==> src/rtl/axi4lite_cmd_master.sv <==
// axi4lite_cmd_master
//   AXI4-Lite initiator. Single-beat commands from a valid/ready command port
//   become AXI4-Lite write or read transactions; the slave's response (and read
//   data) is returned on a valid/ready response port. One transaction is
//   outstanding at a time. A hung slave is abandoned after TIMEOUT_CYCLES.
// Ports
//   M_AXI_ACLK, M_AXI_ARESET     clock, asynchronous active-high reset
//   cmd_valid/cmd_ready          command handshake; cmd_we selects write/read
//   cmd_addr/cmd_wdata/cmd_wstrb command fields (data/strobes unused on reads)
//   rsp_valid/rsp_ready          response handshake
//   rsp_resp/rsp_rdata           BRESP/RRESP and RDATA (0 for writes/timeouts)
//   rsp_timeout                  slave did not complete in time
//   M_AXI_*                      AXI4-Lite master channels AW, W, B, AR, R
module axi4lite_cmd_master #(
   parameter int C_M_AXI_DATA_WIDTH = 32,
   parameter int C_M_AXI_ADDR_WIDTH = 6,
   parameter int TIMEOUT_CYCLES     = 256
) (
   input  logic                              M_AXI_ACLK,
   input  logic                              M_AXI_ARESET,
   input  logic                              cmd_valid,
   output logic                              cmd_ready,
   input  logic                              cmd_we,
   input  logic [C_M_AXI_ADDR_WIDTH-1:0]     cmd_addr,
   input  logic [C_M_AXI_DATA_WIDTH-1:0]     cmd_wdata,
   input  logic [C_M_AXI_DATA_WIDTH/8-1:0]   cmd_wstrb,
   output logic                              rsp_valid,
   input  logic                              rsp_ready,
   output logic [1:0]                        rsp_resp,
   output logic [C_M_AXI_DATA_WIDTH-1:0]     rsp_rdata,
   output logic                              rsp_timeout,
   output logic [C_M_AXI_ADDR_WIDTH-1:0]     M_AXI_AWADDR,
   output logic [2:0]                        M_AXI_AWPROT,
   output logic                              M_AXI_AWVALID,
   input  logic                              M_AXI_AWREADY,
   output logic [C_M_AXI_DATA_WIDTH-1:0]     M_AXI_WDATA,
   output logic [C_M_AXI_DATA_WIDTH/8-1:0]   M_AXI_WSTRB,
   output logic                              M_AXI_WVALID,
   input  logic                              M_AXI_WREADY,
   input  logic [1:0]                        M_AXI_BRESP,
   input  logic                              M_AXI_BVALID,
   output logic                              M_AXI_BREADY,
   output logic [C_M_AXI_ADDR_WIDTH-1:0]     M_AXI_ARADDR,
   output logic [2:0]                        M_AXI_ARPROT,
   output logic                              M_AXI_ARVALID,
   input  logic                              M_AXI_ARREADY,
   input  logic [C_M_AXI_DATA_WIDTH-1:0]     M_AXI_RDATA,
   input  logic [1:0]                        M_AXI_RRESP,
   input  logic                              M_AXI_RVALID,
   output logic                              M_AXI_RREADY
);

   localparam int TW = $clog2(TIMEOUT_CYCLES + 1);

   typedef enum logic [2:0] {IDLE, WR_ISSUE, WR_RESP, RD_ISSUE, RD_DATA, RSP} state_t;

   state_t                            state, state_nxt;
   logic [TW-1:0]                     tcnt, tcnt_nxt;
   logic                              active;
   logic                              cmd_ready_nxt;
   logic [C_M_AXI_ADDR_WIDTH-1:0]     awaddr_nxt, araddr_nxt;
   logic [C_M_AXI_DATA_WIDTH-1:0]     wdata_nxt, rsp_rdata_nxt;
   logic [C_M_AXI_DATA_WIDTH/8-1:0]   wstrb_nxt;
   logic                              awvalid_nxt, wvalid_nxt, bready_nxt, arvalid_nxt, rready_nxt;
   logic                              rsp_valid_nxt, rsp_timeout_nxt;
   logic [1:0]                        rsp_resp_nxt;

   assign M_AXI_AWPROT = 3'b000;
   assign M_AXI_ARPROT = 3'b000;

   assign active = (state == WR_ISSUE) || (state == WR_RESP) ||
                   (state == RD_ISSUE) || (state == RD_DATA);

   always_comb begin
      state_nxt       = state;
      tcnt_nxt        = tcnt;
      cmd_ready_nxt   = 1'b0;
      awaddr_nxt      = M_AXI_AWADDR;
      araddr_nxt      = M_AXI_ARADDR;
      wdata_nxt       = M_AXI_WDATA;
      wstrb_nxt       = M_AXI_WSTRB;
      awvalid_nxt     = M_AXI_AWVALID;
      wvalid_nxt      = M_AXI_WVALID;
      bready_nxt      = M_AXI_BREADY;
      arvalid_nxt     = M_AXI_ARVALID;
      rready_nxt      = M_AXI_RREADY;
      rsp_valid_nxt   = rsp_valid;
      rsp_resp_nxt    = rsp_resp;
      rsp_rdata_nxt   = rsp_rdata;
      rsp_timeout_nxt = rsp_timeout;

      if (active) tcnt_nxt = tcnt + 1'b1;

      case (state)
         IDLE: begin
            cmd_ready_nxt = 1'b1;
            if (cmd_valid && cmd_ready) begin
               cmd_ready_nxt = 1'b0;
               tcnt_nxt      = '0;
               awaddr_nxt    = cmd_addr;
               araddr_nxt    = cmd_addr;
               wdata_nxt     = cmd_wdata;
               wstrb_nxt     = cmd_wstrb;
               if (cmd_we) begin
                  state_nxt   = WR_ISSUE;
                  awvalid_nxt = 1'b1;
                  wvalid_nxt  = 1'b1;
               end else begin
                  state_nxt   = RD_ISSUE;
                  arvalid_nxt = 1'b1;
               end
            end
         end
         WR_ISSUE: begin
            // A channel whose valid is already low finished its handshake earlier.
            if (M_AXI_AWVALID && M_AXI_AWREADY) awvalid_nxt = 1'b0;
            if (M_AXI_WVALID && M_AXI_WREADY) wvalid_nxt = 1'b0;
            if ((!M_AXI_AWVALID || M_AXI_AWREADY) && (!M_AXI_WVALID || M_AXI_WREADY)) begin
               state_nxt  = WR_RESP;
               bready_nxt = 1'b1;
            end
         end
         WR_RESP: begin
            if (M_AXI_BVALID && M_AXI_BREADY) begin
               bready_nxt      = 1'b0;
               rsp_valid_nxt   = 1'b1;
               rsp_resp_nxt    = M_AXI_BRESP;
               rsp_rdata_nxt   = '0;
               rsp_timeout_nxt = 1'b0;
               state_nxt       = RSP;
            end
         end
         RD_ISSUE: begin
            if (M_AXI_ARVALID && M_AXI_ARREADY) begin
               arvalid_nxt = 1'b0;
               rready_nxt  = 1'b1;
               state_nxt   = RD_DATA;
            end
         end
         RD_DATA: begin
            if (M_AXI_RVALID && M_AXI_RREADY) begin
               rready_nxt      = 1'b0;
               rsp_valid_nxt   = 1'b1;
               rsp_resp_nxt    = M_AXI_RRESP;
               rsp_rdata_nxt   = M_AXI_RDATA;
               rsp_timeout_nxt = 1'b0;
               state_nxt       = RSP;
            end
         end
         RSP: begin
            if (rsp_ready) begin
               rsp_valid_nxt = 1'b0;
               cmd_ready_nxt = 1'b1;
               state_nxt     = IDLE;
            end
         end
         default: state_nxt = IDLE;
      endcase

      // Hung-slave escape: a response beat accepted on the final cycle still
      // wins; otherwise every AXI valid/ready is withdrawn unconditionally.
      if (active && (tcnt == TW'(TIMEOUT_CYCLES - 1)) && (state_nxt != RSP)) begin
         awvalid_nxt     = 1'b0;
         wvalid_nxt      = 1'b0;
         bready_nxt      = 1'b0;
         arvalid_nxt     = 1'b0;
         rready_nxt      = 1'b0;
         rsp_valid_nxt   = 1'b1;
         rsp_resp_nxt    = 2'b10;
         rsp_rdata_nxt   = '0;
         rsp_timeout_nxt = 1'b1;
         state_nxt       = RSP;
      end
   end

   always_ff @(posedge M_AXI_ACLK or posedge M_AXI_ARESET) begin
      if (M_AXI_ARESET) begin
         state         <= IDLE;
         tcnt          <= '0;
         cmd_ready     <= 1'b0;
         M_AXI_AWADDR  <= '0;
         M_AXI_ARADDR  <= '0;
         M_AXI_WDATA   <= '0;
         M_AXI_WSTRB   <= '0;
         M_AXI_AWVALID <= 1'b0;
         M_AXI_WVALID  <= 1'b0;
         M_AXI_BREADY  <= 1'b0;
         M_AXI_ARVALID <= 1'b0;
         M_AXI_RREADY  <= 1'b0;
         rsp_valid     <= 1'b0;
         rsp_resp      <= '0;
         rsp_rdata     <= '0;
         rsp_timeout   <= 1'b0;
      end else begin
         state         <= state_nxt;
         tcnt          <= tcnt_nxt;
         cmd_ready     <= cmd_ready_nxt;
         M_AXI_AWADDR  <= awaddr_nxt;
         M_AXI_ARADDR  <= araddr_nxt;
         M_AXI_WDATA   <= wdata_nxt;
         M_AXI_WSTRB   <= wstrb_nxt;
         M_AXI_AWVALID <= awvalid_nxt;
         M_AXI_WVALID  <= wvalid_nxt;
         M_AXI_BREADY  <= bready_nxt;
         M_AXI_ARVALID <= arvalid_nxt;
         M_AXI_RREADY  <= rready_nxt;
         rsp_valid     <= rsp_valid_nxt;
         rsp_resp      <= rsp_resp_nxt;
         rsp_rdata     <= rsp_rdata_nxt;
         rsp_timeout   <= rsp_timeout_nxt;
      end
   end

endmodule

==> config.mk <==
export PLATFORM = ihp-sg13g2
export DESIGN_NAME = axi4lite_cmd_master
export DESIGN_NICKNAME = d
export VERILOG_FILES = /design/src/rtl/axi4lite_cmd_master.sv
export SDC_FILE = /design/constraint.sdc
export NUM_CORES = 1
export LEC_CHECK = 0
export ABC_CLOCK_PERIOD_IN_PS = 3180
export BUFFER_PORTS_ARGS = -buffer_cell sg13g2_buf_2
export CAP_MARGIN = 15
export CORE_AREA = 22 22 186 173
export DETAILED_ROUTE_END_ITERATION = 8
export DIE_AREA = 0 0 208 195
export HOLD_SLACK_MARGIN = 0.1
export PLACE_DENSITY = 0.54
export SYNTH_ARGS = -nofsm -noshare
export SYNTH_HDL_FRONTEND = slang
export SYNTH_SLANG_ARGS = --single-unit
==> constraint.sdc <==
create_clock -name M_AXI_ACLK -period 3.18 [get_ports M_AXI_ACLK]
set_input_delay 0 -clock M_AXI_ACLK [delete_from_list [all_inputs] [get_ports M_AXI_ACLK]]
set_output_delay 0 -clock M_AXI_ACLK [all_outputs]
set_load 0.01 [all_outputs]
==> flow_metrics.tcl, run 1 <==
set metrics [dict create \
    die_w_um 208 \
    tritoncts "done" \
    wl_mm 19.62 \
    metal2Wirelength_mm 9.447 \
    multi_input_area_um2 2685 \
    via_count 3638 \
    synth_seq_area_share_pct 60.04 \
    area.sequential_um2 4703 \
    diodes 0 \
    r2r-start "state[1]$_DFF_PP0_" \
    die_area_um2 40560 \
    synth_comb_area_leader "simple AND/OR/NAND/NOR gates" \
    area_growth_pct 48.18 \
    critPathRequiredTime_ns 3.36 \
    clkTransAtPathRegs_ns 0.03 \
    fin_worst_skew_ns 0.02495 \
    io_pins 184 \
    h-tree-depth 4 \
    io_buffers 177 \
    synthCells 376 \
    viasPerCell 5.406 \
    tap_cells 0 \
    worstRegToRegCells 9 \
    ys.flop_type "dfrbpq_1" \
    drtAntennaViolNets 0 \
    max_stage_delay_ns 0.25 \
    grt_pass1_vias 4124 \
    routedWlPerCell_um 29.15 \
    rows 39 \
    drc_errors 0 \
    cts.path.max_buffers 2 \
    hold_end "tcnt[2]$_DFF_PP0_" \
    instances_no_fill 673 \
    post-cts-setup-buffers 0 \
    drt_iter0_drc 213 \
    cts_sinks 96 \
    synth_compound_area_share_pct 6.949 \
    ff2ff_setup_slack_ns 1.27 \
    metal4_length_um 170 \
    gp_congestion 0.6118 \
    grt_usage_pct 6.560 \
    setup-tns-final_ns 0 \
    drv_cap 0 \
    critical_path_class "register to register" \
    peakVddDrop_mv 3.529 \
    fmax_mhz 524.5 \
    violations "max-fanout violations" \
    first_pass_iters 4 \
    n_fill_cell 1314 \
    grt_pass1_wl_mm 29.66 \
    tightest_slew_ns 0.3271 \
    p_leak_nw 889.9 \
    numCtsBuffers 17 \
    core-area_um2 24130 \
    initial_core_util_pct 32.46 \
    maxSlewViolCount 0 \
    synthesis.area_um2 7833 \
    crit_arrival_ns 2.09 \
    die_y_um 195 \
    synth.distinct_cells 32 \
    hold_viol 0 \
    min_path_type "primary input to register" \
    finalSetupViolCount 0 \
    path_common_cell "buf_1" \
    grt_max_degree 17 \
    drive_above_1_share_pct 30.31 \
    max_slew_margin_pct 86.95 \
    ys_ff_latch 96 \
    p_per_area_nw_per_um2 432.9 \
    whs_path_depth 5 \
    r2r-end "rsp_rdata[13]$_DFFE_PP0P_" \
    postSynthAreaPerCell_um2 20.83 \
    endpoint_kind "register" \
    synth-simple-area-share_pct 15.94 \
    synthMuxAreaShare_pct 9.729 \
    fin_nets 763 \
    insertion_delay_ns 0.31 \
    metal3WireLength_mm 9.998 \
    cts_root_buffer "buf_8" \
    worstSetupStartpointType "register" \
    cp_cell_sequence "nor2b_1 -> nand4_1 -> and4_1 -> a21oi_1 -> buf_1 -> buf_1 -> buf_1 -> nor3_2 -> a21o_1" \
    worstHoldStart "cmd_valid" \
    synth-xor-area-share_pct 1.668 \
    hpwlAfterDp_mm 14.97 \
    drv_fanout 1 \
    placed_cells 568 \
    period_needed_ns 1.907 \
    outcome "complete, but fails checks" \
    slowest_stage "dfrbpq_1" \
    grt_setup_unrepaired "no" \
    period_share_pct 59.95 \
    overflow 0 \
    cp_max_fo 8 \
    antenna_found_initial 0 \
    ys.warnings.count 1 \
]
-- kinds of logic (layout without fill, tap and decap cells) --
kind of cell / count (synthesis) / in the layout
flops: 96 / 96
buf+inv: 45 / 337
other cells: 1 / 6
simple gates: 136 / 136
xor+xnor: 9 / 9
compound gates: 47 / 47
mux: 42 / 42
-- metal layers --
metal / GRT usage (%) / share of wire [%]
Metal5: 0 / 0
Metal4: 0 / 0.87
Metal3: 11.82 / 51
Metal2: 14.64 / 48
-- cells in the final DEF (no fill, tap or decap) --
| cell | instances |
|---|---|
| or4_1 | 1 |
| a22oi_1 | 1 |
| inv_1 | 9 |
| nor3_1 | 27 |
| nor2_1 | 15 |
| xor2_1 | 5 |
| and3_1 | 1 |
| nor3_2 | 7 |
| nor4_1 | 2 |
| nor2b_1 | 3 |
| buf_16 | 16 |
| a21o_1 | 32 |
| buf_1 | 46 |
| o21ai_1 | 8 |
| nand2_1 | 47 |
| mux2_1 | 42 |
| a21oi_1 | 6 |
| nand3_1 | 9 |
| dlygate4sd3_1 | 88 |
| and2_1 | 5 |
| nand4_1 | 5 |
| nand2b_1 | 5 |
| tielo | 6 |
| and4_1 | 4 |
| or3_2 | 1 |
| dfrbpq_1 | 96 |
| buf_8 | 1 |
| or3_1 | 1 |
| and4_2 | 1 |
| xnor2_1 | 4 |
| buf_2 | 177 |
| nor4_2 | 1 |
| nand3b_1 | 1 |
-- repair_timing --
item                                   4_1_cts  5_1_grt
hold buffers                                88        0
gates resized for setup                      0        0
endpoints found under the hold margin       89        0
-- worst max-delay path: cells and delay by family (launching register included) --
kind / cells / cell delay, ns
buffers and inverters: 3 / 0.58
DFF: 1 / 0.25
AOI/OAI and AO/OA: 2 / 0.29
and+or+nand+nor: 4 / 0.66
-- registers in the layout, summed over array words and instances (netlist names), 2 cells and up --
name,cells
M_AXI_WDATA,32
rsp_rdata,32
tcnt,9
M_AXI_ARADDR,6
M_AXI_WSTRB,4
state,3
rsp_resp,2
-- layout make-up --
cell class / count / area share [%]
clock buffer: 17 / 6.456
inverter: 9 / 0.4221
multi-input combinational: 234 / 23.14
sequential: 96 / 40.52
tie: 6 / 0.3752
timing repair buffer: 311 / 29.09
-- cell usage after synthesis (2+ instances only) --
| cell | instances | area share (%) |
|---|---|---|
| buf_1 | 23 | 2.1 |
| mux2_1 | 42 | 9.7 |
| o21ai_1 | 8 | 0.93 |
| buf_8 | 6 | 1.8 |
| inv_1 | 9 | 0.63 |
| nand2_1 | 47 | 4.4 |
| xor2_1 | 5 | 0.93 |
| nand2b_1 | 5 | 0.58 |
| nor4_1 | 2 | 0.28 |
| nand3_1 | 9 | 1.0 |
| dfrbpq_1 | 96 | 60 |
| a21oi_1 | 6 | 0.69 |
| nand4_1 | 5 | 0.69 |
| a21o_1 | 32 | 5.2 |
| and4_1 | 4 | 0.74 |
| nor3_2 | 7 | 1.5 |
| buf_4 | 3 | 0.56 |
| nor2b_1 | 3 | 0.35 |
| buf_2 | 4 | 0.46 |
| xnor2_1 | 4 | 0.74 |
| nor2_1 | 15 | 1.4 |
| and2_1 | 5 | 0.58 |
| nor3_1 | 27 | 3.1 |
-- report_power, final --
part	total (mW)	switching, mW	internal, mW
logic	1.33	0.596	0.732
clock network	1.10	0.350	0.754
registers	2.59	0.210	2.38
-- how the worst max path moves through the flow --
stage,from,endpoint
6_report,state[1]$_DFF_PP0_,rsp_rdata[13]$_DFFE_PP0P_
5_1_grt,state[1]$_DFF_PP0_,rsp_rdata[9]$_DFFE_PP0P_
4_1_cts,state[1]$_DFF_PP0_,rsp_rdata[23]$_DFFE_PP0P_
3_5_place_dp,state[1]$_DFF_PP0_,rsp_rdata[23]$_DFFE_PP0P_
3_3_place_gp,state[0]$_DFF_PP0_,rsp_rdata[26]$_DFFE_PP0P_
2_1_floorplan,M_AXI_ARESET,M_AXI_ARADDR[0]$_DFFE_PP0P_
-- metrics by stage --
step / hold WS, ns / util [%] / setup slack [ns] / area, um2 / power (mW)
6_report: 0.1308 / 48.10 / 1.273 / 11610 / 5.024
5_1_grt: 0.1025 / 48.10 / 1.107 / 11610 / 5.284
4_1_cts: 0.1337 / 48.10 / 1.253 / 11610 / 5.062
3_5_place_dp: 0.1915 / 39.04 / 1.280 / 9420 / 3.853
3_3_place_gp: 0.1890 / 39.04 / 1.345 / 9420 / 3.839
2_1_floorplan: 0.1083 / - / 1.317 / 7869 / 3.259
(Power assumes the default switching activity.)
==> inputs of run 2 (changes only) <==
- ABC_CLOCK_PERIOD_IN_PS: 3180 -> 1700
- PLACE_DENSITY: 0.54 -> 0.56
- clock period: 3.18 -> 1.7 ns (I/O delays scaled with it)
==> run 2 against run 1 <==
The flow still finishes with violations (max-fanout violations); hold slack better by 0.046 ns; utilization is 0.77 points higher; first-iteration DRC count is 23% lower; sequential cell count is the same; sequential share of layout area decreased by 0.64 points; register-to-register slack got worse by 1.2 ns; cell count is 1.5% higher; maximum frequency increased by 19%; routed wire length rose by 1.0%; clock power rose by 87%; design area up 1.6%; clock skew down 0.022 ns; critical path type unchanged; largest power group unchanged.
==> flow_metrics.tcl, run 2 (synthesis gave the netlist of run 1 again) <==
set metrics [dict create \
    outcome "complete, but fails checks" \
    violations "max-fanout violations" \
    p_per_area_nw_per_um2 802.8 \
    peakVddDrop_mv 5.165 \
    n_fill_cell 1311 \
    critical_path_class "register to register" \
    via_count 3695 \
    drive_above_1_share_pct 32.06 \
    cts_sinks 96 \
    numCtsBuffers 17 \
    drt_iter0_drc 164 \
    io_buffers 177 \
    area_growth_pct 50.54 \
    grt_pass1_vias 4117 \
    metal2Wirelength_mm 9.733 \
    tightest_slew_ns 0.4796 \
    diodes 0 \
    worstSetupStartpointType "register" \
    cp_max_fo 7 \
    overflow 0 \
    first_pass_iters 4 \
    setup_ws_ns 0.09148 \
    die_area_um2 40560 \
    tap_cells 0 \
    drv_cap 0 \
    layout_common_cells "buf_2, dfrbpq_1, dlygate4sd3_1" \
    period_share_pct 94.62 \
    fin_nets 773 \
    hold_viol 0 \
    grt_max_degree 17 \
    tritoncts "done" \
    crit_arrival_ns 1.79 \
    grt_usage_pct 6.565 \
    die_y_um 195 \
    wl_mm 19.82 \
    viasPerCell 5.410 \
    antenna_found_initial 0 \
    die_w_um 208 \
    p_leak_nw 883.6 \
    maxSlewViolCount 0 \
    endpoint_kind "register" \
    insertion_delay_ns 0.30 \
    rows 39 \
    pre_cts_ws_ns 0.08520 \
    core-area_um2 24130 \
    metal3WireLength_mm 9.920 \
    critPathRequiredTime_ns 1.88 \
    metal4_length_um 163 \
    routedWlPerCell_um 29.01 \
    fin_worst_skew_ns 0.003209 \
    gp_congestion 0.6108 \
    drc_errors 0 \
    holdWs_ns 0.1772 \
    drtAntennaViolNets 0 \
    layout_commonest_cell "buf_2" \
    initial_core_util_pct 32.46 \
    h-tree-depth 4 \
    grt_pass1_wl_mm 29.71 \
    clkTransAtPathRegs_ns 0.03 \
    fmax_mhz 621.7 \
    finalSetupViolCount 0 \
    drv_fanout 1 \
    cts.path.max_buffers 2 \
    period_needed_ns 1.609 \
    final_area_um2 11790 \
    cts_root_buffer "buf_8" \
    dpl-instance-area_um2 9549 \
    hpwlAfterDp_mm 15.22 \
    max_slew_margin_pct 80.87 \
    largestRegisters "M_AXI_WDATA (32), rsp_rdata (32), tcnt (9)" \
    io_pins 184 \
    min_path_type "primary input to register" \
]
-- run 2: final timing paths --
kind | start | endpoint | slack [ns] | depth (start not counted)
worst max-delay path | state[0]$_DFF_PP0_ | rsp_rdata[23]$_DFFE_PP0P_ | 0.09 | 11
worst min-delay path | cmd_valid | M_AXI_AWVALID$_DFFE_PP0P_ | 0.18 | 6
worst max register to register | state[0]$_DFF_PP0_ | rsp_rdata[23]$_DFFE_PP0P_ | 0.09 | 11
worst min register to register | rsp_rdata[21]$_DFFE_PP0P_ | rsp_rdata[21]$_DFFE_PP0P_ | 0.31 | 1
max in group asynchronous | M_AXI_ARESET | tcnt[2]$_DFF_PP0_ | 0.74 | 6
min in group asynchronous | M_AXI_ARESET | rsp_rdata[21]$_DFFE_PP0P_ | 0.34 | 3
-- run 2: what timing repair did --
item / in CTS / in global routing
hold endpoints to repair: 88 / 0
setup endpoints to repair: 0 / 28
gates resized for setup: 0 / 1
setup buffers: 0 / 4
hold buffers: 88 / 0
-- run 2: cell type report --
class	count	area (um2)	area share, %
multi-input combinational	234	2689	22.80
tie	6	43.55	0.3693
inverter	9	50.80	0.4308
timing repair buffer	321	3556	30.16
sequential	96	4703	39.88
clock buffer	17	749.3	6.355
-- run 2: critical path, cell delays in order (launching register included) --
cell	delay [ns]
dfrbpq_1	0.22
buf_1	0.14
inv_1	0.09
nand4_1	0.06
buf_4	0.10
buf_1	0.08
nand4_1	0.14
nor4_2	0.19
buf_8	0.12
buf_1	0.17
nor3_1	0.08
a21o_1	0.11
-- run 2: power breakdown --
part | internal [mW] | switching, mW
Combinational | 1.42 | 1.13
Sequential | 4.46 | 0.400
Clock | 1.41 | 0.656
Total | 7.29 | 2.18
-- run 2: metrics by stage --
step           setup TNS (ns)  utilization (%)  total power [mW]  cells
6_report                    0            48.87             9.467    683
5_1_grt              -0.06306            48.87             9.920    683
4_1_cts                     0            48.64             9.534    679
3_5_place_dp                0            39.57             7.281    574
3_3_place_gp                0            39.57             7.245    574
2_1_floorplan               0                -             6.086    381
-- run 2: layer usage --
layer   global-route usage [%]  share of wire (%)  up-vias
Metal1                       -                  -     1963
Metal2                   14.97                 49     1704
Metal3                   11.57                 50       28
Metal4                       0               0.82        0
Metal5                       0                  0        -
==> inputs of run 3 (changes only) <==
- CORE_AREA: 22 22 186 173 -> 18 18 182 169
- DIE_AREA: 0 0 208 195 -> 0 0 200 187
==> run 3 against run 2 <==
First-iteration DRC count decreased by 0.61%; worst setup slack better by 0.058 ns; critical endpoint is now rsp_resp[1]$_DFFE_PP0P_; sequential cell count unchanged; cell count increased by 0.73%; the run still ends with max-fanout violations unresolved; largest cell class unchanged; register-to-register slack better by 0.06 ns; non-clock buffer count up 5; routed wire length down 4.0%; clock-buffer cell count unchanged; global-route usage up 0.32 points.
==> flow_metrics.tcl, run 3 (synthesis gave the netlist of run 1 again) <==
set metrics [dict create \
    drc_errors 0 \
    tritoncts "done" \
    die_w_um 200 \
    tightest_slew_ns 0.3851 \
    tap_cells 0 \
    via_count 3720 \
    hpwlAfterDp_mm 14.62 \
    violations "max-fanout violations" \
    drv_cap 0 \
    grt_max_degree 17 \
    wl_mm 19.03 \
    final_util_pct 48.88 \
    finalSetupViolCount 0 \
    routedWlPerCell_um 27.66 \
    drt_iter0_drc 163 \
    rows 39 \
    area_growth_pct 50.57 \
    worstRegToRegCells 10 \
    hold_viol 0 \
    layout_commonest_cell "buf_2" \
    endpoint "rsp_resp[1]$_DFFE_PP0P_" \
    max_slew_margin_pct 84.64 \
    layout_common_cells "buf_2, dfrbpq_1, dlygate4sd3_1" \
    io_pins 184 \
    antenna_found_initial 0 \
    dpl-instance-area_um2 9589 \
    die_y_um 187 \
    period_share_pct 91.23 \
    endpoint_kind "register" \
    drv_fanout 1 \
    fmax_mhz 644.8 \
    fin_worst_skew_ns 0.002700 \
    grt_usage_pct 6.888 \
    worstSetupStartpointType "register" \
    total_power_mw 9.410 \
    gp_congestion 0.5877 \
    clkTransAtPathRegs_ns 0.03 \
    io_buffers 177 \
    grt_setup_unrepaired "no" \
    r2r-end "rsp_resp[1]$_DFFE_PP0P_" \
    insertion_delay_ns 0.29 \
    period_needed_ns 1.551 \
    core-area_um2 24130 \
    largestRegisters "M_AXI_WDATA (32), rsp_rdata (32), tcnt (9)" \
    initial_core_util_pct 32.46 \
    outcome "complete, but fails checks" \
    numCtsBuffers 17 \
    grt_pass1_vias 4201 \
    critPathRequiredTime_ns 1.88 \
    setup_ws_ns 0.1492 \
    overflow 0 \
    grt_pass1_wl_mm 28.75 \
    final_area_um2 11790 \
    peakVddDrop_mv 7.863 \
    post-cts-setup-buffers 0 \
    die_area_um2 37400 \
    diodes 0 \
    crit_arrival_ns 1.73 \
    maxSlewViolCount 0 \
    setup.worst_path.start "state[0]$_DFF_PP0_" \
    cts_root_buffer "buf_8" \
    pre_cts_ws_ns 0.1525 \
    min_path_type "primary input to register" \
    first_pass_iters 4 \
    drive_above_1_share_pct 31.83 \
    p_per_area_nw_per_um2 797.9 \
    viasPerCell 5.407 \
    cts_sinks 96 \
    p_leak_nw 878.3 \
    drtAntennaViolNets 0 \
    r2r-start "state[0]$_DFF_PP0_" \
    cts.path.max_buffers 2 \
    cp_max_fo 7 \
    n_fill_cell 1315 \
    ff2ff_setup_slack_ns 0.15 \
    h-tree-depth 4 \
    setup-tns-final_ns 0 \
    fin_nets 778 \
    critical_path_class "register to register" \
]
run 3: changes by cell type in the layout (fill, tap and decap cells not counted), sizes merged:
cell,delta
buf,+5
run 3: worst min path at each step:
stage / from / endpoint / depth (start not counted)
6_report: cmd_valid / M_AXI_WDATA[5]$_DFFE_PP0P_ / 5
4_1_cts: cmd_valid / M_AXI_WDATA[5]$_DFFE_PP0P_ / 5
3_5_place_dp: cmd_wdata[19] / M_AXI_WDATA[19]$_DFFE_PP0P_ / 2
2_1_floorplan: cmd_we / M_AXI_WVALID$_DFFE_PP0P_ / 2
5_1_grt: cmd_valid / M_AXI_WDATA[5]$_DFFE_PP0P_ / 5
3_3_place_gp: cmd_addr[0] / M_AXI_ARADDR[0]$_DFFE_PP0P_ / 2
run 3: final cells by class:
cell class	count	area, um2	share of cell area, %
inverters	9	50.80	0.4308
multi-input cells	234	2689	22.80
flip-flops and latches	96	4705	39.89
repair buffers	326	3556	30.15
clock buffers	17	749.3	6.354
tie cells	6	43.55	0.3692
run 3: what timing repair did:
| action | 4_1_cts | 5_1_grt |
|---|---|---|
| hold buffers | 88 | 0 |
| setup endpoints to repair | 0 | 25 |
| endpoints found under the hold margin | 88 | 0 |
| resized for setup | 0 | 7 |
run 3: power by group:
group          total (mW)  switching (mW)  internal, mW
registers            4.87           0.411          4.46
logic                2.50            1.09          1.41
clock network        2.04           0.636          1.41
run 3: metal layers:
| metal | track usage, % | wire [um] | up-vias |
|---|---|---|---|
| Metal5 | 0 | 0 | - |
| Metal4 | 0 | 165 | 0 |
| Metal3 | 12.45 | 9522 | 38 |
| Metal2 | 15.36 | 9342 | 1707 |
| Metal1 | - | - | 1975 |
run 3: critical path, stage by stage (launching register included):
cell,delay (ns)
dfrbpq_1,0.23
buf_1,0.11
inv_1,0.07
nand4_1,0.14
buf_1,0.13
nand2_1,0.06
buf_2,0.11
nand3_1,0.07
dlygate4sd3_1,0.41
o21ai_1,0.05
nand2b_1,0.06
run 3: through the flow:
| stage | hold slack, ns | instances |
|---|---|---|
| final | 0.2121 | 688 |
| after global routing | 0.2378 | 688 |
| after detailed placement | 0.1902 | 583 |
| after global placement | 0.1884 | 582 |
| after CTS | 0.2111 | 688 |
| after floorplan | 0.1083 | 381 |
